===== src/rtl/button_debounce.sv =====
// Per-channel button debouncer: two-flop synchroniser, then a stability counter.
// A channel's level is accepted only after it has disagreed with the debounced state for STABLE_CYCLES edges.
module button_debounce #(
    parameter int WIDTH         = 1,
    parameter int STABLE_CYCLES = 16
) (
    input  logic             clk,
    input  logic             rst_n,
    input  logic [WIDTH-1:0] in,
    output logic [WIDTH-1:0] state,
    output logic [WIDTH-1:0] rise,
    output logic [WIDTH-1:0] fall
);

    localparam int CW = ($clog2(STABLE_CYCLES + 1) < 1) ? 1 : $clog2(STABLE_CYCLES + 1);
    localparam logic [CW-1:0] LAST = CW'(STABLE_CYCLES - 1);

    logic [WIDTH-1:0] r_sync1;
    logic [WIDTH-1:0] r_sync2;

    always_ff @(posedge clk) begin
        if (!rst_n) begin
            r_sync1 <= '0;
            r_sync2 <= '0;
        end else begin
            r_sync1 <= in;
            r_sync2 <= r_sync1;
        end
    end

    for (genvar g = 0; g < WIDTH; g++) begin : g_chan
        logic [CW-1:0] r_cnt;
        logic          r_state;
        logic          r_rise;
        logic          r_fall;
        logic          w_diff;
        logic          w_accept;

        assign w_diff   = r_sync2[g] ^ r_state;
        assign w_accept = w_diff && (r_cnt == LAST);

        // Counter clears whenever the synchronised level agrees with state, so a glitch restarts the count.
        always_ff @(posedge clk) begin
            if (!rst_n) begin
                r_cnt   <= '0;
                r_state <= 1'b0;
                r_rise  <= 1'b0;
                r_fall  <= 1'b0;
            end else begin
                r_rise <= w_accept && r_sync2[g];
                r_fall <= w_accept && !r_sync2[g];
                if (!w_diff || w_accept) begin
                    r_cnt <= '0;
                end else begin
                    r_cnt <= r_cnt + CW'(1);
                end
                if (w_accept) begin
                    r_state <= r_sync2[g];
                end
            end
        end

        assign state[g] = r_state;
        assign rise[g]  = r_rise;
        assign fall[g]  = r_fall;
    end

endmodule


===== config.mk =====
export PLATFORM = ihp-sg13g2
export DESIGN_NAME = button_debounce
export DESIGN_NICKNAME = d
export VERILOG_FILES = /design/src/rtl/button_debounce.sv
export SDC_FILE = /design/constraint.sdc
export NUM_CORES = 1
export LEC_CHECK = 0
export ABC_AREA = 0
export BUFFER_PORTS_ARGS = -buffer_cell sg13g2_buf_2
export CAP_MARGIN = 20
export CORE_AREA = 24 24 87 90
export DETAILED_ROUTE_END_ITERATION = 16
export DIE_AREA = 0 0 111 114
export HOLD_SLACK_MARGIN = 0.08
export SLEW_MARGIN = 20
export SYNTH_ARGS = -nofsm -noshare
export SYNTH_HDL_FRONTEND = slang
export SYNTH_SLANG_ARGS = --single-unit

===== constraint.sdc =====
create_clock -name clk -period 0.93 [get_ports clk]
set_input_delay 0.0465 -clock clk [delete_from_list [all_inputs] [get_ports clk]]
set_output_delay 0.0465 -clock clk [all_outputs]
set_load 0.005 [all_outputs]

# After elaboration in Yosys (flattened, before gate mapping)

Cells that the tools add are included.

Output and inout bits: 3
Logic and storage cells: 17
Register bits after elaboration: 10
Bits of input ports: 3

Eq/ne operators: 1
Bitwise gates (word level): 2
Reduce and logical (&&, ||, !) cells: 7
Add/sub/neg operators: 1

Operator list:

| kind                                                             | count |
|---|---|
| 5-bit by 1-bit adder with 5-bit output (second input constant)   | 1 |
| 5-bit by 4-bit == test with 1-bit output (second input constant) | 1 |
| 1-bit logical AND                                                | 3 |
| 1-bit logical NOT                                                | 2 |
| 2-bit OR reduction                                               | 1 |
| 1-bit logical OR                                                 | 1 |
| 1-bit inverter                                                   | 1 |
| 1-bit XOR                                                        | 1 |

# Logic depth before layout (Yosys ltp)

Gate-level depths: netlist (run 1).

Word-level depth: 4
Depth in mapped cells: 3
Mapped depth without buffers: 3

# Least setup slack after synthesis (run 1)

No wires, ideal clock.

Path type: flip-flop to flip-flop
Start: register g_chan[0].r_cnt[1]
End: register g_chan[0].r_state (netlist: state)
Stages on the path, launching flop included: 4
Period minus slack after synthesis: 716 ps
Path slack: 214 ps
Data arrival time: 595 ps
Buffers on the path: 0
Data required time: 808 ps
Setup time: 122 ps
Cells stage by stage: dfrbpq_1 > nand4_1 > nor2_1 > mux2_1

Word-level cells in the longest chain between the ends: 2

Ends and longest elaborated chain:

| item                                     | RTL line | text |
|---|---|---|
| start: declaration                       | 32       | `logic [CW-1:0] r_cnt;` |
| start signal: assignment                 | 55       | `r_cnt <= r_cnt + CW'(1);` |
| 5-bit by 4-bit == test with 1-bit output | 40       | `assign w_accept = w_diff && (r_cnt == LAST);` |
| 1-bit logical AND                        | 40       |  |
| end signal: assignment                   | 58       | `r_state <= r_sync2[g];` |
| end: declaration                         | 33       | `logic r_state;` |

No other way between the ends.
A chain may end at the register's enable or synchronous reset.

# Worst setup path after layout (run 1)

Start: input rst_n
End: register r_sync1

RTL lines:

| item                   | RTL line | text |
|---|---|---|
| start: declaration     | 8        | `input logic rst_n,` |
| end signal: assignment | 26       | `r_sync1 <= in;` |
| end: declaration       | 18       | `logic [WIDTH-1:0] r_sync1;` |

No word-level cell between the ends.

==> impl_metrics.tcl, run 1 <==
set metrics [dict create \
    status "complete, no violations" \
    h-tree-depth 1 \
    io_buffers 5 \
    synth_flop_cell "dfrbpq_1" \
    endpoint_kind "flop" \
    cp_cell_sequence "dlygate4sd3_1 -> buf_2 -> and2_1 -> dlygate4sd3_1" \
    critical-path-top-delay-family "buffers and inverters" \
    hold_viol_final 0 \
    grt_pass1_vias 257 \
    die_area_mm2 0.0127 \
    first_iter_violations 12 \
    ys_top_cells_by_area "dfrbpq_1 (66%), xor2_1 (5.9%), and2_1 (4.9%)" \
    antenna_left 0 \
    rsz0062_at_grt "false" \
    drv_fanout 0 \
    netlist_instances 36 \
    post_synth.cell_area_avg_um2 20.7 \
    grt_max_degree 8 \
    p_seq_share_pct 77.6 \
    core_mm2 0.00380 \
    period_minus_slack_ns 0.899 \
    hpwl_um 720 \
    tightest_slew_ns 0.142 \
    cp_data_arrival_time_ns 0.94 \
    cts_setup_buffers 0 \
    drt_wl_total_um 900 \
    hold_buffers 3 \
    dieHeight_um 114 \
    groute.layer.metal4.usage_pct 0 \
    taps 0 \
    crit_type "in -> reg" \
    num_vias 248 \
    synth_common_cells "dfrbpq_1 (10), nor2_1 (5), and2_1 (4), xor2_1 (3)" \
    cp_max_fo 7 \
    finalWorstSetupSlack_ns 0.0308 \
    fin_nets 61 \
    synth_top_cell_by_area "dfrbpq_1" \
    ys_ff_latch 10 \
    final_util_pct 24.5 \
    period_share_pct 96.7 \
    use_metal2_pct 2.43 \
    wl_per_cell_um 16.1 \
    clkSlewWorstSetupHoldPaths_ns 0.05 \
    cpPeakStageDelay_ns 0.36 \
    area_growth_pct 25.1 \
    fin_skew_ns 0.000405 \
    slew_violations 0 \
    power_frac_clock_pct 19.4 \
    crit_top_cell "dlygate4sd3_1" \
    synth-seq-area-share_pct 65.9 \
    p_int_uw 660 \
    antenna_found_initial 0 \
    p_leak_uw 0.180 \
    p_switching_uw 94.1 \
    gp_congestion 0.479 \
    pre_cts_ws_ns 0.166 \
    grt-ovfl-total 0 \
    yosysUniqueCellTypes 15 \
    p_per_area_mw_per_mm2 810 \
    required_ns 0.97 \
    worst-path-buf-inv 3 \
    setup_violations 0 \
    insertedDiodeCount 0 \
    grt-busiest-layer "Metal2" \
    comb_power_share_pct 2.9 \
    die_w_um 111 \
    metal3_usage_pct 2.30 \
    cts_inserted_buffers 3 \
    slew_headroom_pct 94.3 \
    yosysTopAreaCellShare_pct 65.9 \
    synth_most_common_cell "dfrbpq_1" \
    clock.fmax_mhz 1110 \
    dr.pass1.iters 2 \
    fill_cells 274 \
    netlist_area_um2 744 \
    start_util_pct 19.6 \
    hp-class "reg -> reg" \
    ir_worst_vdd_v 0.00284 \
    yosys_warnings 1 \
    critPathLaunchType "input port" \
    multi_input_area_um2 236 \
    io_pins 6 \
    drive_above_1_share_pct 16.1 \
    clockRootBuffer "buf_2" \
    cap_violations 0 \
    row_count 16 \
    tns_ns 0 \
    register_area_um2 490 \
    cts.sinks 10 \
    drt-vias-per-instance 4.43 \
    grt_pass1_wl_mm 1.46 \
    tritoncts "done" \
    route.detailed.drc 0 \
    ctsResizeCount 0 \
    insertion_delay_ns 0.15 \
    slowest_stage "dlygate4sd3_1" \
    clock_path_buffers 2 \
    switching_share_pct 12.5 \
    grt_use_total_pct 1.18 \
]
-- path summary, 6_finish.rpt --
path	startpoint	end	slack [ns]	cells past startpoint
worst max register to register	g_chan[0].r_cnt[1]	state	0.16	3
worst min register to register	r_sync1	r_sync2	0.27	1
worst max-delay path	rst_n	r_sync1	0.03	4
worst min-delay path	r_sync1	r_sync2	0.27	1
-- per-layer routing --
metal / wire [µm] / vias to the layer above
Metal2: 461 / 95
Metal5: 0 / -
Metal1: - / 153
Metal4: 0 / 0
Metal3: 439 / 0
-- power by group through the flow --
stage,Sequential [µW],Clock [µW],Combinational (µW)
detailed placement,595,0,14.6
finish,586,146,22.2
floorplan,595,0,9.33
CTS,585,156,22.0
global placement,595,0,14.1
global route,584,174,25.2
-- flip-flops by register name, indices dropped and copies added (netlist names) --
name          flops
r_sync1           1
fall              1
r_sync2           1
state             1
g_chan.r_cnt      5
rise              1
-- area by class of cell --
type                            count  share of cell area, %
Tie cell                           10                   7.80
Sequential cell                    10                   52.6
Multi-Input combinational cell     23                   25.3
Clock buffer                        3                   2.92
Inverter                            2                   1.17
Timing Repair Buffer                8                   10.1
-- logic make-up after synthesis --
logic type	Yosys count	share of synthesized area (%)
XOR/XNOR	4	7.80
buffers and inverters	2	1.46
flip-flops	10	65.9
multiplexers	1	2.44
other	1	0.976
AND/OR/NAND/NOR	18	21.5
-- placed cells by master (no fill, tap or decap) --
master,Yosys,final
tiehi,1,10
inv_1,2,2
nand2_1,2,2
nand4_1,1,1
dlygate4sd3_1,0,3
mux2_1,1,1
nor2b_1,1,1
dfrbpq_1,10,10
xnor2_1,1,1
and2_1,4,4
nor2_1,5,5
buf_2,0,8
nand3_1,1,1
xor2_1,3,3
and4_2,1,1
nand2b_1,1,1
nor3_1,2,2
-- per-stage QoR --
step / hold slack, ns / cells / power (µW) / area, µm²
CTS: 0.268 / 56 / 762 / 931
floorplan: 0.133 / 45 / 604 / 809
global route: 0.288 / 56 / 783 / 931
global placement: 0.202 / 50 / 609 / 855
finish: 0.266 / 56 / 754 / 931
detailed placement: 0.204 / 50 / 610 / 855
(Power assumes the default switching activity.)
==> run 2: changes to the inputs <==
--- a/config.mk
+++ b/config.mk
@@ -12,6 +12,7 @@
 export DETAILED_ROUTE_END_ITERATION = 16
 export DIE_AREA = 0 0 111 114
 export HOLD_SLACK_MARGIN = 0.08
+export PLACE_DENSITY_LB_ADDON = 0.15
 export SLEW_MARGIN = 20
 export SYNTH_ARGS = -nofsm -noshare
 export SYNTH_HDL_FRONTEND = slang
==> run 2 against run 1 <==
  * Count of clock-buffer cells in the layout unchanged
  * Power up 0.64%
  * Highest routed layer unchanged
  * Flip-flop and latch count unchanged
  * Core utilization unchanged
  * Clock power up 4%
  * Non-clock buffer count unchanged
  * Cell count unchanged
  * Critical endpoint unchanged
  * Fmax up 0.49%
  * Global-route usage up 0.11 points
  * Worst hold slack about the same
  * Final area unchanged
  * Largest power group unchanged
==> impl_metrics.tcl, run 2 (synthesized netlist as in run 1, its figures left out) <==
set metrics [dict create \
    status "complete, no violations" \
    crit_type "in -> reg" \
    fin_skew_ns 0.00225 \
    switching_share_pct 13.1 \
    cp_data_arrival_time_ns 0.95 \
    clockRootBuffer "buf_2" \
    p_int_uw 660 \
    clock_path_buffers 2 \
    wl_per_cell_um 16.9 \
    cts_inserted_buffers 3 \
    tightest_slew_ns 0.156 \
    dr.pass1.iters 3 \
    clkSlewWorstSetupHoldPaths_ns 0.06 \
    period_minus_slack_ns 0.895 \
    power_frac_clock_pct 20.0 \
    slowest_stage "dlygate4sd3_1" \
    taps 0 \
    cap_violations 0 \
    insertedDiodeCount 0 \
    period_share_pct 96.2 \
    top_layer_used "Metal3" \
    slew_headroom_pct 93.8 \
    area_growth_pct 25.1 \
    die_w_um 111 \
    row_count 16 \
    ir_worst_vdd_v 0.00249 \
    grt-ovfl-total 0 \
    drt_wl_total_um 949 \
    io_pins 6 \
    route.metal4.wl_um 0 \
    antenna_found_initial 0 \
    final_util_pct 24.5 \
    fill_cells 276 \
    cpPeakStageDelay_ns 0.36 \
    fin_nets 61 \
    metal3WireLength_um 529 \
    p_switching_uw 99.2 \
    antenna_left 0 \
    die_area_mm2 0.0127 \
    grt_pass1_wl_mm 1.50 \
    start_util_pct 19.6 \
    grt_use_total_pct 1.29 \
    p_leak_uw 0.179 \
    hp-class "reg -> reg" \
    layout_common_cells "dfrbpq_1 (10), tiehi (10), buf_2 (8), nor2_1 (5), and2_1 (4)" \
    p_per_area_mw_per_mm2 816 \
    largest_register_ffs 5 \
    drive_above_1_share_pct 16.1 \
    cp_max_fo 7 \
    endpoint_kind "flop" \
    grt_max_degree 8 \
    critPathLaunchType "input port" \
    core_mm2 0.00380 \
    setup_violations 0 \
    cts_setup_buffers 0 \
    p_seq_share_pct 77.1 \
    tns_ns 0 \
    crit_top_cell "dlygate4sd3_1" \
    gp_congestion 0.477 \
    tritoncts "done" \
    first_iter_violations 6 \
    slew_violations 0 \
    drt-vias-per-instance 4.46 \
    io_buffers 5 \
    rsz0062_at_grt "false" \
    required_ns 0.98 \
    insertion_delay_ns 0.16 \
    clock.fmax_mhz 1120 \
    h-tree-depth 1 \
    num_vias 250 \
    comb_power_share_pct 2.9 \
    hold_viol_final 0 \
    cp_cell_sequence "dlygate4sd3_1 -> buf_2 -> and2_1 -> dlygate4sd3_1" \
    wl_metal2_um 419 \
    route.detailed.drc 0 \
    drv_fanout 0 \
    cts.sinks 10 \
    grt_pass1_vias 268 \
    dieHeight_um 114 \
    regMostFlops "g_chan.r_cnt" \
]
-- run 2: cell counts in the layout (fill, tap and decap cells not counted) --
Identical to the previous run, type by type.
-- run 2: critical path: cells and delay by family --
kind / cells / cell delay [ns]
and+or+nand+nor: 1 / 0.07
buffers and inverters: 3 / 0.82
-- run 2: timing repair --
action | in CTS | in global routing
endpoints found under the hold margin | 2 | 0
hold buffers | 3 | 0
resized for setup | 0 | 0
setup endpoints to repair | 0 | 0
-- run 2: path summary, 6_finish.rpt --
path,start,end,slack [ns],cells past startpoint
worst max-delay path,rst_n,r_sync1,0.04,4
worst min-delay path,r_sync1,r_sync2,0.27,1
worst max register to register,g_chan[0].r_cnt[1],state,0.14,3
worst min register to register,r_sync1,r_sync2,0.27,1
-- run 2: power by group through the flow --
stage	logic, µW	registers (µW)	clock network (µW)
after floorplan	9.33	595	0
after global placement	14.7	595	0
after detailed placement	14.6	595	0
after CTS	22.0	584	162
after global routing	24.8	584	176
final	22.2	585	152
-- run 2: stage by stage --
step                total power (µW)  hold slack, ns  setup slack, ns  area, µm²  std cells
floorplan                        604           0.133            0.214        809         45
global placement                 610           0.202            0.153        855         50
detailed placement               610           0.203            0.134        855         50
CTS                              768           0.268           0.0444        931         56
global route                     785           0.282           0.0173        931         56
finish                           759           0.266           0.0352        931         56
-- run 2: area by class of cell --
class | instances | area (µm²) | area share, %
Inverter | 2 | 10.9 | 1.17
Clock buffer | 3 | 27.2 | 2.92
Timing Repair Buffer | 8 | 94.3 | 10.1
Multi-Input combinational cell | 23 | 236 | 25.3
Sequential cell | 10 | 490 | 52.6
Tie cell | 10 | 72.6 | 7.80
-- run 2: layer usage --
metal	up-vias	global-route usage, %
Metal2	97	2.43
Metal3	0	2.67
Metal1	153	-
Metal5	-	0
Metal4	0	0
==> run 3: changes to the inputs <==
--- a/config.mk
+++ b/config.mk
@@ -9,6 +9,7 @@
 export BUFFER_PORTS_ARGS = -buffer_cell sg13g2_buf_2
 export CAP_MARGIN = 20
 export CORE_AREA = 24 24 87 90
+export CTS_BUF_LIST = sg13g2_buf_8
 export DETAILED_ROUTE_END_ITERATION = 16
 export DIE_AREA = 0 0 111 114
 export HOLD_SLACK_MARGIN = 0.08
==> constraint.sdc (replaced) <==
create_clock -name clk -period 0.9 [get_ports clk]
set_input_delay 0.045 -clock clk [delete_from_list [all_inputs] [get_ports clk]]
set_output_delay 0.045 -clock clk [all_outputs]
set_load 0.005 [all_outputs]
==> run 3 against run 2 <==
  * Flip-flop and latch count unchanged
  * Critical endpoint is now state
  * Critical path depth down 1
  * Die area unchanged
  * Non-clock buffer count down 1
  * Via count up 4.0%
  * Routed wire length up 2.5%
==> impl_metrics.tcl, run 3 (synthesized netlist as in run 1, its figures left out) <==
set metrics [dict create \
    area_growth_pct 27.6 \
    tightest_slew_ns 0.158 \
    dieHeight_um 114 \
    h-tree-depth 1 \
    dp.cells 51 \
    insertion_delay_ns 0.12 \
    rr_endpoint "state" \
    slew_headroom_pct 93.7 \
    io_pins 6 \
    register_area_um2 490 \
    comb_power_share_pct 1.8 \
    core_mm2 0.00380 \
    hp-class "in -> reg" \
    clockRootBuffer "buf_8" \
    setup_violations 0 \
    grt_max_degree 8 \
    dr.pass1.iters 1 \
    slowest_stage "dfrbpq_1" \
    hold_path_end "r_sync1" \
    endpoint_kind "flop" \
    cpPeakStageDelay_ns 0.21 \
    fill_cells 273 \
    tns_ns 0 \
    top_layer_used "Metal3" \
    holdPathStages 2 \
    grt_pass1_wl_mm 1.54 \
    regMostFlops "g_chan.r_cnt" \
    cts_inserted_buffers 3 \
    num_vias 260 \
    power_uw 986 \
    wl_metal2_um 395 \
    critical-path-top-delay-family "simple AND/OR/NAND/NOR gates" \
    worst-path-buf-inv 0 \
    die_w_um 111 \
    p_switching_uw 125 \
    route.metal4.wl_um 0 \
    grt_use_total_pct 1.29 \
    first_iter_violations 0 \
    timing.rr.start "g_chan[0].r_cnt[1]" \
    row_count 16 \
    drt_wl_total_um 973 \
    drive_above_1_share_pct 16.4 \
    switching_share_pct 12.6 \
    p_per_area_mw_per_mm2 1040 \
    cp_data_arrival_time_ns 0.80 \
    cp_max_fo 4 \
    period_minus_slack_ns 0.788 \
    drt-vias-per-instance 4.73 \
    worstSetupStartpoint "g_chan[0].r_cnt[1]" \
    power_frac_clock_pct 36.3 \
    cts.sinks 10 \
    final_util_pct 25.0 \
    hold_viol_final 0 \
    reg2reg_setup_slack_ns 0.11 \
    clock_path_buffers 2 \
    cp_cell_sequence "nand4_1 -> nor2_1 -> mux2_1" \
    grt_pass1_vias 276 \
    p_leak_uw 0.180 \
    status "complete, no violations" \
    largest_register_ffs 5 \
    insertedDiodeCount 0 \
    ir_worst_vdd_v 0.00194 \
    antenna_found_initial 0 \
    period_share_pct 87.6 \
    fin_nets 60 \
    metal3WireLength_um 578 \
    gp_congestion 0.477 \
    p_seq_share_pct 61.9 \
    antenna_left 0 \
    taps 0 \
    cts_setup_buffers 0 \
    required_ns 0.91 \
    clock.fmax_mhz 1270 \
    slew_violations 0 \
    layout_common_cells "dfrbpq_1 (10), tiehi (10), nor2_1 (5), buf_2 (5), and2_1 (4)" \
    cap_violations 0 \
    p_int_uw 861 \
    rsz0062_at_grt "false" \
    route.detailed.drc 0 \
    grt-ovfl-total 0 \
    clkSlewWorstSetupHoldPaths_ns 0.03 \
    io_buffers 5 \
    ff2ff_path_depth 3 \
    tritoncts "done" \
    start_util_pct 19.6 \
    finalNonFillerCells 55 \
    fin_skew_ns 0.00105 \
    die_area_mm2 0.0127 \
    multi_input_area_um2 236 \
    holdCritStartpoint "rst_n" \
    wl_per_cell_um 17.7 \
    crit_type "reg -> reg" \
    drv_fanout 0 \
    critPathLaunchType "flop" \
]
-- run 3: repair_timing --
action | 4_1_cts | 5_1_grt
endpoints found under the setup margin | 0 | 0
resized for setup | 0 | 0
hold buffers | 1 | 0
endpoints found under the hold margin | 1 | 0
-- run 3: power groups by stage --
stage	Sequential [µW]	Clock, µW	Combinational [µW]
2_1_floorplan	614	0	9.64
3_3_place_gp	615	0	15.1
3_5_place_dp	615	0	15.1
4_1_cts	610	369	17.7
5_1_grt	610	385	20.5
6_report	610	358	18.1
-- run 3: per-stage QoR --
step                      hold WS, ns  setup slack [ns]  cell area (µm²)
final                           0.112             0.112              949
after global routing            0.116            0.0492              949
after CTS                       0.108             0.106              949
after detailed placement        0.201             0.115              862
after global placement          0.202             0.125              862
after floorplan                 0.132             0.184              809
-- run 3: routing by layer --
layer   vias up  GRT usage, %
Metal1      154             -
Metal2      106          2.31
Metal3        0          2.76
Metal4        0             0
Metal5        -             0
-- run 3: final cells by class --
type,count,area share (%)
sequential,10,51.6
multi-input combinational,23,24.9
tie,10,7.65
clock buffer,3,7.46
timing repair buffer,7,7.27
inverter,2,1.15
-- run 3: worst max path at each step --
| stage | end | slack, ns | cells after the start |
|---|---|---|---|
| 2_1_floorplan | state | 0.18 | 3 |
| 3_3_place_gp | state | 0.12 | 3 |
| 5_1_grt | state | 0.05 | 3 |
| 3_5_place_dp | state | 0.11 | 3 |
| 4_1_cts | state | 0.11 | 3 |
| 6_report | state | 0.11 | 3 |
